### src/rtl/trig_pkg.sv
// ============================================================================
// Module      : trig_pkg
// Description : Constants and FSM state encoding shared by the trig stages
//               (Sin/Cos/Tan/Cot) and the ratio divider.
// Revision    : 1.0 - initial release
// ============================================================================
`default_nettype none

package trig_pkg;

  // Fixed-point scale of every trig stage output (ratio scaled by 10^4)
  localparam int TRIG_SCALE = 10000;
  // Operand / result width of the trig stages
  localparam int TRIG_W     = 16;

  // Handshake FSM states of the ratio divider
  typedef enum logic [1:0] {
    IDLE = 2'd0,
    DIV  = 2'd1,
    DONE = 2'd2
  } trig_state_e;

endpackage : trig_pkg

`default_nettype wire

### src/rtl/trig_div_core.sv
// ============================================================================
// Module      : trig_div_core
// Description : Iterative restoring divider, one quotient bit per cycle.
//               A 2W-bit dividend is divided by a W-bit divisor in exactly
//               2W cycles after the start pulse.
// Ports       : clk, rst        - clock, synchronous active-high reset
//               i_start         - load operands and begin (ignored if busy)
//               i_dividend      - 2W-bit dividend
//               i_divisor       - W-bit divisor (must be non-zero)
//               o_busy          - iterations in progress
//               o_done          - one-cycle pulse, o_quotient valid
//               o_quotient      - 2W-bit quotient
// Revision    : 1.0 - initial release
// ============================================================================
`default_nettype none

module trig_div_core #(
  parameter int W = 16
) (
  input  logic           clk,
  input  logic           rst,
  input  logic           i_start,
  input  logic [2*W-1:0] i_dividend,
  input  logic [W-1:0]   i_divisor,
  output logic           o_busy,
  output logic           o_done,
  output logic [2*W-1:0] o_quotient
);

  localparam int            C_CNT_W = $clog2(2 * W);
  localparam logic [C_CNT_W-1:0] C_LAST = C_CNT_W'(2 * W - 1);

  logic [2*W-1:0]     r_dvd;    // dividend shifts out MSB-first, quotient shifts in
  logic [W-1:0]       r_div;
  logic [W-1:0]       r_rem;
  logic [C_CNT_W-1:0] r_count;
  logic               r_busy;
  logic               r_done;

  logic [W:0] w_shift;
  logic [W:0] w_trial;
  logic       w_qbit;
  logic [W-1:0] w_rem_next;
  logic       w_unused_trial_msb;

  // Remainder is always below the divisor, so the shifted value fits W+1
  // bits and a successful trial subtraction fits back into W bits.
  assign w_shift    = {r_rem, r_dvd[2*W-1]};
  assign w_trial    = w_shift - {1'b0, r_div};
  assign w_qbit     = (w_shift >= {1'b0, r_div});
  assign w_rem_next = w_qbit ? w_trial[W-1:0] : w_shift[W-1:0];
  assign w_unused_trial_msb = w_trial[W];

  always_ff @(posedge clk) begin
    if (rst) begin
      r_dvd   <= '0;
      r_div   <= '0;
      r_rem   <= '0;
      r_count <= '0;
      r_busy  <= 1'b0;
      r_done  <= 1'b0;
    end else begin
      r_done <= 1'b0;
      if (i_start && !r_busy) begin
        r_dvd   <= i_dividend;
        r_div   <= i_divisor;
        r_rem   <= '0;
        r_count <= '0;
        r_busy  <= 1'b1;
      end else if (r_busy) begin
        r_dvd   <= {r_dvd[2*W-2:0], w_qbit};
        r_rem   <= w_rem_next;
        r_count <= r_count + 1'b1;
        if (r_count == C_LAST) begin
          r_busy <= 1'b0;
          r_done <= 1'b1;
        end
      end
    end
  end

  assign o_busy     = r_busy;
  assign o_done     = r_done;
  assign o_quotient = r_dvd;

endmodule : trig_div_core

`default_nettype wire

### src/rtl/trig_ratio_div.sv
// ============================================================================
// Module      : trig_ratio_div
// Description : Valid/ready wrapper computing quot = floor(num*SCALE/den)
//               with divide-by-zero and overflow flags.
//               Optional macro TRIG_DIV_SAT_EN: saturate quot to all-ones on
//               overflow (otherwise the low W quotient bits are returned).
// Ports       : clk, rst              - clock, synchronous active-high reset
//               in_valid/in_ready     - operand handshake (ready only in IDLE)
//               num, den              - unsigned numerator / denominator
//               out_valid/out_ready   - result handshake
//               quot, dz, ovf         - quotient, divide-by-zero, overflow
// Latency     : 33 cycles (den!=0), 1 cycle (den==0) from transfer edge.
// Revision    : 1.0 - initial release
// ============================================================================
`default_nettype none

module trig_ratio_div
  import trig_pkg::*;
#(
  parameter int SCALE = TRIG_SCALE,
  parameter int W     = TRIG_W
) (
  input  logic         clk,
  input  logic         rst,
  input  logic         in_valid,
  output logic         in_ready,
  input  logic [W-1:0] num,
  input  logic [W-1:0] den,
  output logic         out_valid,
  input  logic         out_ready,
  output logic [W-1:0] quot,
  output logic         dz,
  output logic         ovf
);

  trig_state_e r_state;
  logic        r_in_ready;
  logic        r_out_valid;
  logic [W-1:0] r_quot;
  logic        r_dz;
  logic        r_ovf;
  logic        r_dz_pend;   // den==0 captured at transfer, resolves next edge

  logic           w_xfer;
  logic           w_start;
  logic [2*W-1:0] w_dividend;
  logic           w_core_busy;
  logic           w_core_done;
  logic [2*W-1:0] w_core_quot;
  logic           w_ovf;
  logic [W-1:0]   w_quot_sel;

  assign w_xfer     = in_valid && r_in_ready;
  assign w_start    = w_xfer && (den != '0);
  // Full 2W-bit product, no truncation of the scaled numerator
  assign w_dividend = (2*W)'(num) * (2*W)'(SCALE);

  trig_div_core #(
    .W (W)
  ) u_core (
    .clk        (clk),
    .rst        (rst),
    .i_start    (w_start),
    .i_dividend (w_dividend),
    .i_divisor  (den),
    .o_busy     (w_core_busy),
    .o_done     (w_core_done),
    .o_quotient (w_core_quot)
  );

  assign w_ovf = |w_core_quot[2*W-1:W];

`ifdef TRIG_DIV_SAT_EN
  assign w_quot_sel = w_ovf ? {W{1'b1}} : w_core_quot[W-1:0];
`else
  assign w_quot_sel = w_core_quot[W-1:0];
`endif

  always_ff @(posedge clk) begin
    if (rst) begin
      r_state     <= IDLE;
      r_in_ready  <= 1'b1;
      r_out_valid <= 1'b0;
      r_quot      <= '0;
      r_dz        <= 1'b0;
      r_ovf       <= 1'b0;
      r_dz_pend   <= 1'b0;
    end else begin
      case (r_state)
        IDLE: begin
          if (w_xfer) begin
            r_dz_pend  <= (den == '0);
            r_in_ready <= 1'b0;
            r_state    <= DIV;
          end
        end
        DIV: begin
          if (r_dz_pend) begin
            r_quot      <= {W{1'b1}};
            r_dz        <= 1'b1;
            r_ovf       <= 1'b0;
            r_out_valid <= 1'b1;
            r_state     <= DONE;
          end else if (w_core_done && !w_core_busy) begin
            r_quot      <= w_quot_sel;
            r_dz        <= 1'b0;
            r_ovf       <= w_ovf;
            r_out_valid <= 1'b1;
            r_state     <= DONE;
          end
        end
        DONE: begin
          if (out_ready) begin
            r_out_valid <= 1'b0;
            r_in_ready  <= 1'b1;
            r_dz_pend   <= 1'b0;
            r_state     <= IDLE;
          end
        end
        default: begin
          r_out_valid <= 1'b0;
          r_in_ready  <= 1'b1;
          r_state     <= IDLE;
        end
      endcase
    end
  end

  assign in_ready  = r_in_ready;
  assign out_valid = r_out_valid;
  assign quot      = r_quot;
  assign dz        = r_dz;
  assign ovf       = r_ovf;

endmodule : trig_ratio_div

`default_nettype wire
### config.mk
export PLATFORM = asap7
export DESIGN_NAME = trig_ratio_div
export DESIGN_NICKNAME = d
export VERILOG_FILES = /design/src/rtl/trig_pkg.sv /design/src/rtl/trig_div_core.sv /design/src/rtl/trig_ratio_div.sv
export SDC_FILE = /design/constraint.sdc
export NUM_CORES = 1
export LEC_CHECK = 0
export BUFFER_PORTS_ARGS = -buffer_cell BUFx2_ASAP7_75t_R
export CAP_MARGIN = 20
export CORE_MARGIN = 1
export CORE_UTILIZATION = 45
export CORNER = BC
export CTS_CLUSTER_SIZE = 28
export DETAILED_ROUTE_END_ITERATION = 10
export GPL_ROUTABILITY_DRIVEN = 0
export PLACE_DENSITY = 0.61
export SYNTH_ARGS = -nofsm -noshare
export SYNTH_HDL_FRONTEND = slang
export SYNTH_HIERARCHICAL = 1
export SYNTH_MINIMUM_KEEP_SIZE = 0
export SYNTH_SLANG_ARGS = --single-unit
### constraint.sdc
# times in ps, capacitances in fF
create_clock -name clk -period 630 [get_ports clk]
set_input_delay 31.5 -clock clk [delete_from_list [all_inputs] [get_ports clk]]
set_output_delay 31.5 -clock clk [all_outputs]
set_load 2 [all_outputs]
==> results of run 1 <==
==> sequential cells by signal (all words and copies together), names as in the netlist <==
signal	cells
quot	16
dz	1
ovf	1
out_valid	1
u_core/r_count	5
r_state	2
u_core/o_quotient	32
u_core/r_rem	16
r_dz_pend	1
in_ready	1
u_core/o_done	1
u_core/r_div	16
u_core/o_busy	1
==> layout make-up <==
type                            count  area [µm²]
Clock buffer                       12        1.50
Fill cell                        1397         137
Tie cell                            6       0.262
Tap cell                          120        3.50
Sequential cell                    94        27.4
Multi-Input combinational cell    687        81.9
Inverter                          134        5.99
Clock inverter                      4       0.627
Timing Repair Buffer               75        5.53
==> final timing paths <==
path	to	start	cells past startpoint
hold / removal	in_ready$_SDFFE_PP1P_	in_valid	3
setup / recovery	u_core/o_quotient[27]$_SDFFE_PP0P_	num[7]	17
setup reg to reg	u_core/r_div[15]$_SDFFE_PP0P_	in_ready$_SDFFE_PP1P_	6
hold reg to reg	u_core/o_quotient[27]$_SDFFE_PP0P_	u_core/o_quotient[26]$_SDFFE_PP0P_	1
==> cells by family (layout without fill, tap and decap cells) <==
| logic type | count (synthesis) | in the layout | share of synthesized area |
|---|---|---|---|
| flip-flops | 94 | 94 | 0.229 |
| AND/OR/NAND/NOR | 310 | 310 | 0.242 |
| AO/OA/AOI/OAI | 227 | 227 | 0.231 |
| XOR/XNOR | 95 | 95 | 0.128 |
| buffers and inverters | 187 | 225 | 0.0878 |
| adder cells (fa/ha/maj) | 55 | 55 | 0.0821 |
| other | 1 | 6 | 0.000365 |
==> stage by stage <==
step / util / hold WS (ps) / cells / setup slack [ps]
final: 0.481 / 2.47 / 1132 / 101
after global routing: 0.481 / -0.493 / 1132 / 89.7
after CTS: 0.479 / 0.00930 / 1125 / 102
after detailed placement: 0.469 / 43.8 / 1100 / 53.2
after global placement: 0.469 / 44.0 / 1100 / 56.1
after floorplan: - / 26.2 / 974 / 105
==> where the power goes <==
group	total [mW]	leakage, nW	internal, mW	switching (mW)
sequential	0.291	15.3	0.263	0.0275
clock	0.149	1.57	0.0650	0.0843
combinational	0.890	67.2	0.465	0.425
==> timing repair <==
action	CTS	global route
endpoints found under the hold margin	9	7
gates resized for setup	0	0
hold buffers	9	7
==> synth_stat cells (3+ instances only) <==
cell / number
OR2x2: 14
XNOR2x2: 58
AND2x2: 33
AND5x1: 7
BUFx6f: 4
FAx1: 36
AND4x2: 6
OAI22x1: 3
AO22x1: 3
OAI21x1: 11
MAJx2: 19
BUFx2: 42
OR5x1: 7
AO21x1: 37
OR4x1: 16
AND3x1: 25
AO221x1: 6
AOI211x1: 34
NAND2x1: 100
AND4x1: 20
BUFx4f: 3
NOR2x1: 20
OR3x1: 47
NAND3x1: 3
XOR2x2: 32
OA21x2: 23
INVx1: 130
OA211x2: 87
AOI21x1: 12
AO32x1: 6
DFFHQNx1: 94
XNOR2x1: 4
==> worst max-delay path, delay by kind of cell <==
kind                     cells  cell delay [ps]
AO/OA/AOI/OAI                4               76
XOR/XNOR                     3              116
adder cells (fa/ha/maj)      3              188
buffers and inverters        2               49
AND/OR/NAND/NOR              5              101
==> routing by layer <==
metal	up-vias	wire length, µm	GRT usage
M7	-	0	0
M6	0	0	0
M5	0	51	0.0155
M4	52	122	0.0183
M3	288	1120	0.159
M2	4717	966	0.193
M1	3331	-	-
==> impl_metrics.ini, run 1 <==
[worst_setup_path]
cp_cell_sequence = BUFx2 > INVx1 > FAx1 > XNOR2x2 > FAx1 > XOR2x2 > FAx1 > XOR2x2 > AND5x1 > AND3x1 > AO21x1 > AO21x1 > AND5x1 > OR5x1 > NAND2x1 > OA211x2 > AOI211x1
slowest_delay_ps = 90
crit_fanout = 9
end_kind = flop
rrSetupSlack_ps = 362
critical_path_class = primary input to flop
crit_path_start_kind = primary input
cpMostUsedCell = FAx1
slowest_stage = FAx1
worstPathRequired_ps = 666
critPathArrivalTime_ps = 565

[timing]
setup-violations-final = 0
finalMaxSlewViolations = 0
setup_tns_ps = 0
fmax_mhz = 1890
fin_crit_sh = 0.840
worst_pin_slew_ps = 268
layout_min_cycle_time_ps = 529
finClkSkew_ps = 4.62
slew_headroom = 0.163
rsz0062_at_grt = no
hold_violations = 0

[synth]
synth.distinct_cells = 52
syn_avg_cell_area_um2 = 0.124
yosys_warnings = 33
synthFlopType = DFFHQNx1
synth_seq_area_share = 0.229
ys_seq_elements = 94
async_flop_share = 0
syn-instance-count = 969
yosysTopAreaCell = DFFHQNx1
netlist.area_leader.share = 0.229
synthTopCellsByArea = DFFHQNx1 23%, OA211x2 8.5%, XNOR2x2 7.8%
synth_area_um2 = 120

[power_and_ir_drop]
powerDensity_nw_per_um2 = 10500
power.leakage_nw = 84.1
ir_worst_vdd_mv = 3.22
power.total_mw = 1.33

[cts]
cts_tree = done
clk_pin_slew_ps = 24
post-cts-setup-buffers = 0
cts_max_level = 3
cts_buffers = 9
clock_latency_ps = 51
cts_root_buffer = BUFx4
cts.sinks = 94
clock_path_buffers = 2

[routing]
num_vias = 8388
drc = 0
firstDrtPassIters = 4
wire_per_inst_um = 1.99
wl_mm = 2.26
ant_nets = 0
via_per_inst = 7.41
drt_iter0_drc = 200

[finish]
layout.nets = 1079
final_cell_area_um2 = 127
diodes = 0
area_delta_synth_final_pct = 5.72
drive_above_1_share = 0.377
layout_commonest_cell = INVx1
layout_common_cells = 130 x INVx1, 100 x NAND2x1, 94 x DFFHQNx1, 87 x OA211x2, 71 x BUFx2

[die]
design.core.area_um2 = 263
start_util = 0.455
fp-row-count = 60
pin_count = 56
die_h_um = 18.3
fp.dieW_um = 18.3
die_area_um2 = 336

[place]
io_buffers = 55
dpl_cell_area_um2 = 123
dp_hpwl_mm = 1.66

[run]
cap_violations = 0

[global_route]
grt_max_degree = 72
grt_pass1_wl_mm = 3.64
first_global_vias = 7831
overflow = 0
grt_usage = 0.0794

[min_path]
hp-class = primary input to flop

[run_status]
status = finished, final reports clean
Power figures use the tool's default switching activity.
==> run 2: changes to the inputs <==
--- a/config.mk
+++ b/config.mk
@@ -5,6 +5,7 @@
 export SDC_FILE = /design/constraint.sdc
 export NUM_CORES = 1
 export LEC_CHECK = 0
+export ABC_AREA = 1
 export BUFFER_PORTS_ARGS = -buffer_cell BUFx2_ASAP7_75t_R
 export CAP_MARGIN = 20
 export CORE_MARGIN = 1
@@ -13,7 +14,7 @@
 export CTS_CLUSTER_SIZE = 28
 export DETAILED_ROUTE_END_ITERATION = 10
 export GPL_ROUTABILITY_DRIVEN = 0
-export PLACE_DENSITY = 0.61
+export PLACE_DENSITY = 0.63
 export SYNTH_ARGS = -nofsm -noshare
 export SYNTH_HDL_FRONTEND = slang
 export SYNTH_HIERARCHICAL = 1
==> constraint.sdc (replaced) <==
# times in ps, capacitances in fF
create_clock -name clk -period 460 [get_ports clk]
set_input_delay 23 -clock clk [delete_from_list [all_inputs] [get_ports clk]]
set_output_delay 23 -clock clk [all_outputs]
set_load 2 [all_outputs]
==> run 2 against run 1 <==
Sequential power grew 37%. Combinational power rose by 71%. Global-route usage increased by 0.075 points. Clock skew shrank 0.079 ps. Synthesized cell count increased by 17%. Sequential share of layout area down 2.9 points. Flip-flop and latch count did not move. Total power up 61%. Hold slack worse by 0.42 ps. Clock-buffer cell count fell by 2. Critical path type unchanged. Via count is 3.9% higher. Worst setup slack worse by 63 ps.
==> impl_metrics.ini, run 2 <==
[timing]
finalMaxSlewViolations = 0
slew_headroom = 0.366
hold_violations = 0
layout_min_cycle_time_ps = 422
setup-violations-final = 0
worst_pin_slew_ps = 203
fmax_mhz = 2370
finClkSkew_ps = 4.54
fin_crit_sh = 0.918
rsz0062_at_grt = no

[die]
die_h_um = 19.1
fp.dieW_um = 19.1
start_util = 0.455
design.core.area_um2 = 290
die_area_um2 = 366
fp-row-count = 63
pin_count = 56

[finish]
largest_reg_flops = 32
register_area_um2 = 27.4
layout.nets = 1330
fillers = 1567
layout_commonest_cell = INVx1
multi_input_area_um2 = 91.6
diodes = 0
layout_common_cells = 193 x INVx1, 98 x NOR2x1, 97 x OA21x2, 94 x DFFHQNx1, 90 x NAND2x1
drive_above_1_share = 0.369
instances_no_fill = 1389
area_delta_synth_final_pct = 11.0
final_cell_area_um2 = 147
final_util = 0.505

[cts]
cts_tree = done
cts.sinks = 94
cts_hold_buf = 32
post-cts-setup-buffers = 0
cts_buffers = 9
cts_max_level = 3
cts_resized = 0
cts_root_buffer = BUFx4
clock_latency_ps = 52
clk_pin_slew_ps = 23
clock_path_buffers = 2

[routing]
ant_nets = 0
drc = 0
wire_per_inst_um = 1.65
drt_iter0_drc = 133
firstDrtPassIters = 4
num_vias = 8718
wl_mm = 2.29
via_per_inst = 6.28

[synth]
synth_seq_area_share = 0.207
synth_common_cells = 198 x INVx1, 98 x NOR2x1, 97 x OA21x2
syn_avg_cell_area_um2 = 0.116
synthTopCellsByArea = DFFHQNx1 21%, XOR2x2 7.8%, OA21x2 7.5%
synthFlopType = DFFHQNx1
netlist.area_leader.share = 0.207
ys_seq_elements = 94
yosysTopAreaCell = DFFHQNx1
syn-instance-count = 1135
synth_most_common_cell = INVx1
synth_area_um2 = 132
yosys_warnings = 33
synth.distinct_cells = 41
async_flop_share = 0

[power_and_ir_drop]
ir_worst_vdd_mv = 5.14
power.total_mw = 2.14
powerDensity_nw_per_um2 = 14600
power.leakage_nw = 98.3

[worst_setup_path]
critPathArrivalTime_ps = 471
cp_cell_sequence = BUFx2 > INVx2 > FAx1 > BUFx3 > XOR2x2 > XOR2x2 > XOR2x2 > FAx1 > NOR2x1 > NOR2x1 > AO21x1 > OA21x2 > OAI21x1 > AO21x1 > AO21x1 > XNOR2x2 > AO22x1 > AO21x1 > AND2x2
slowest_stage = FAx1
crit_end = u_core/o_quotient[25]$_SDFFE_PP0P_
r2r_cells = 4
path_depth = 19
cpMostUsedCell = AO21x1
r2r_end = u_core/o_quotient[26]$_SDFFE_PP0P_
r2r_start = u_core/o_busy$_SDFF_PP0_
crit_path_start_kind = primary input
path_buf_inv = 3
critical_path_class = primary input to flop
rrSetupSlack_ps = 106
end_kind = flop
slowest_delay_ps = 92
worstPathRequired_ps = 509
crit_fanout = 5
crit_start = num[5]
critical_path.top_delay_family = adder cells

[global_route]
grt_max_degree = 50
first_global_vias = 8605
overflow = 0
grt_pass1_wl_mm = 3.93
grt_usage = 0.0802

[place]
io_buffers = 55
dp_hpwl_mm = 1.90
dpl_cell_area_um2 = 142
placed_cells = 1340

[min_path]
hp-class = primary input to flop

[run]
cap_violations = 0

[run_status]
status = finished, final reports clean
==> run 2: cell count changes after synthesis, sizes merged, moves of 21 or more <==
cell and change:
NOR2 +85, OA211 -83, OA21 +74, INV +73, AOI21 +66, OAI21 +48
OR3 -47, XOR2 +36, AO22 +29, AOI211 -29, AND2 +26, AND4 -25
XNOR2 -22, AO21 +21
==> run 2: layer usage <==
layer / routed length [µm] / GRT usage
M2: 916 / 0.178
M3: 1240 / 0.180
M4: 82 / 0.0114
M5: 45 / 0.0158
M6: 2 / 0
M7: 0 / 0
==> run 2: logic make-up after synthesis <==
family,synth area share
other cells,0.000331
buf+inv,0.0988
simple gates,0.227
flops,0.207
compound gates,0.277
fa+ha+maj,0.0566
xor+xnor,0.133
==> run 2: layout make-up <==
class                           count  share of cell area
Multi-Input combinational cell    792               0.625
Sequential cell                    94               0.187
Timing Repair Buffer              148              0.0799
Inverter                          207              0.0640
Tap cell                          126              0.0251
Clock buffer                       10             0.00925
Clock inverter                      6             0.00805
Tie cell                            6             0.00179
==> run 2: worst register-to-register path, stage delays in order, from the launching register on <==
cell	delay (ps)
DFFHQNx1	80
INVx1	98
NOR2x1	107
AND2x2	53
OA21x2	17
==> run 2: how the worst min path moves through the flow <==
stage / start / cells past startpoint / endpoint / slack (ps)
after detailed placement: den[6] / 2 / u_core/r_div[6]$_SDFFE_PP0P_ / 41
after global routing: in_valid / 3 / r_state[0]$_SDFFE_PP0P_ / 0.4
after floorplan: den[10] / 1 / u_core/r_div[10]$_SDFFE_PP0P_ / 29
after CTS: den[15] / 3 / u_core/r_div[15]$_SDFFE_PP0P_ / 0.2
final: in_valid / 3 / r_state[0]$_SDFFE_PP0P_ / 2
after global placement: den[6] / 2 / u_core/r_div[6]$_SDFFE_PP0P_ / 41
==> run 2: power by group <==
| part | total (mW) | switching (mW) | internal, mW |
|---|---|---|---|
| combinational | 1.52 | 0.765 | 0.755 |
| sequential | 0.400 | 0.0297 | 0.370 |
| clock | 0.225 | 0.133 | 0.0914 |
==> run 2: per-stage QoR <==
stage	setup slack, ps	TNS (ps)	hold WS, ps
finish	37.8	0	2.06
global route	25.9	0	0.353
CTS	38.7	0	0.241
detailed placement	-19.6	-118	41.2
global placement	-18.3	-98.1	41.3
floorplan	-0.362	-0.362	28.6
==> run 3: changes to the inputs <==
--- a/config.mk
+++ b/config.mk
@@ -8,12 +8,14 @@
 export ABC_AREA = 1
 export BUFFER_PORTS_ARGS = -buffer_cell BUFx2_ASAP7_75t_R
 export CAP_MARGIN = 20
+export CORE_ASPECT_RATIO = 0.6
 export CORE_MARGIN = 1
 export CORE_UTILIZATION = 45
 export CORNER = BC
 export CTS_CLUSTER_SIZE = 28
 export DETAILED_ROUTE_END_ITERATION = 10
 export GPL_ROUTABILITY_DRIVEN = 0
+export MAX_ROUTING_LAYER = M5
 export PLACE_DENSITY = 0.63
 export SYNTH_ARGS = -nofsm -noshare
 export SYNTH_HDL_FRONTEND = slang
==> run 3 against run 2 <==
Via count rose by 7.4%. Sequential power about the same. Critical endpoint is now u_core/o_quotient[28]$_SDFFE_PP0P_. Final area decreased by 0.61%.
==> impl_metrics.ini, run 3 (synthesis gave the netlist of run 2 again) <==
[cts]
post-cts-setup-buffers = 0
cts_tree = done
clock_latency_ps = 44
cts_buffers = 9
cts_root_buffer = BUFx8
clock_path_buffers = 2
cts_max_level = 3
cts.sinks = 94
clk_pin_slew_ps = 15

[worst_setup_path]
end_kind = flop
cp_cell_sequence = BUFx2 > INVx1 > FAx1 > XNOR2x2 > FAx1 > XOR2x2 > FAx1 > XNOR2x2 > NOR2x1 > AND2x2 > OAI21x1 > OAI21x1 > NAND2x1 > NOR2x1 > AOI21x1 > NAND3x1 > NAND2x2 > AO22x1 > AO21x1 > AND2x2
slowest_delay_ps = 53
slowest_stage = FAx1
critical_path_class = primary input to flop
cpMostUsedCell = FAx1
critPathArrivalTime_ps = 482
worstPathRequired_ps = 501
crit_path_start_kind = primary input
crit_fanout = 4
rrSetupSlack_ps = 178

[die]
fp.dieW_um = 24.1
die_h_um = 15.3
fp-row-count = 48
design.core.area_um2 = 286
pin_count = 56
start_util = 0.462
die_area_um2 = 368

[run]
cap_violations = 0

[finish]
drive_above_1_share = 0.361
final_cell_area_um2 = 146
multi_input_area_um2 = 91.6
instances_no_fill = 1344
area_delta_synth_final_pct = 10.3
largest_reg_flops = 32
diodes = 0
layout.nets = 1315
fillers = 1521
layout_commonest_cell = INVx1
register_area_um2 = 27.4
layout_common_cells = 193 x INVx1, 98 x NOR2x1, 97 x OA21x2, 94 x DFFHQNx1, 90 x NAND2x1

[global_route]
first_global_vias = 8338
grt_pass1_wl_mm = 4.26
grt_usage = 0.119
grt_max_degree = 50
overflow = 0

[timing]
finClkSkew_ps = 2.89
fmax_mhz = 2260
fin_crit_sh = 0.960
layout_min_cycle_time_ps = 442
slew_headroom = 0.465
setup-violations-final = 0
worst_pin_slew_ps = 171
finalMaxSlewViolations = 0
rsz0062_at_grt = no
hold_violations = 0
setup_tns_ps = 0

[place]
io_buffers = 55
dpl_cell_area_um2 = 141
placed_cells = 1311
dp_hpwl_mm = 2.15

[power_and_ir_drop]
powerDensity_nw_per_um2 = 15300
ir_worst_vdd_mv = 5.38
power.leakage_nw = 98.6

[routing]
drt_iter0_drc = 128
firstDrtPassIters = 3
num_vias = 9362
wl_m3_mm = 1.02
ant_nets = 0
wl_m4_um = 241
wl_mm = 2.71
via_per_inst = 6.97
wire_per_inst_um = 2.02
wl_m2_mm = 1.40
drc = 0

[run_status]
status = finished, final reports clean

[min_path]
hp-class = primary input to flop
run 3: what timing repair did:
item	in CTS	in global routing
hold buffers	16	0
gates resized for setup	0	0
hold endpoints to repair	16	0
run 3: stage by stage:
stage               hold slack, ps  utilization  power [mW]  setup slack, ps
finish                        6.05        0.509        2.23             18.3
global route                  3.81        0.509        2.32             1.53
CTS                           3.81        0.508        2.24             19.2
detailed placement            41.3        0.492        1.97            -31.9
global placement              41.3        0.492        1.96            -24.7
floorplan                     28.6            -        1.72           -0.362
run 3: where the power goes:
group          total, mW  switching [mW]  internal, mW
combinational       1.56           0.792         0.769
sequential         0.400          0.0283         0.372
clock              0.273           0.140         0.133
run 3: layout make-up:
| type | count | share of cell area |
|---|---|---|
| flip-flops and latches | 94 | 0.188 |
| inverters | 207 | 0.0644 |
| repair buffers | 133 | 0.0743 |
| tie cells | 6 | 0.00180 |
| clock inverters | 6 | 0.00960 |
| clock buffers | 10 | 0.0138 |
| well taps | 96 | 0.0192 |
| multi-input cells | 792 | 0.629 |
run 3: per-layer routing:
metal | track usage | share of wire | up-vias
M1 | - | - | 3715
M2 | 0.267 | 0.52 | 5157
M6 | - | 0 | 0
M4 | 0.0274 | 0.089 | 52
M7 | - | 0 | -
M3 | 0.139 | 0.38 | 438
M5 | 0.0151 | 0.018 | 0
run 3: final timing paths:
kind,startpoint,end,depth (start not counted)
worst max-delay path,num[8],u_core/o_quotient[28]$_SDFFE_PP0P_,20
worst min-delay path,den[6],u_core/r_div[6]$_SDFFE_PP0P_,3
worst max register to register,in_ready$_SDFFE_PP1P_,u_core/r_count[3]$_SDFFE_PP0P_,7
worst min register to register,u_core/r_count[2]$_SDFFE_PP0P_,u_core/r_count[2]$_SDFFE_PP0P_,2
run 3: critical path: cells and delay by family:
kind                       cells  cell delay, ps
AOI/OAI and AO/OA              5              74
buffers and inverters          2              41
and+or+nand+nor                7              94
adders and majority gates      3             143
xor gates and xnor gates       3             103
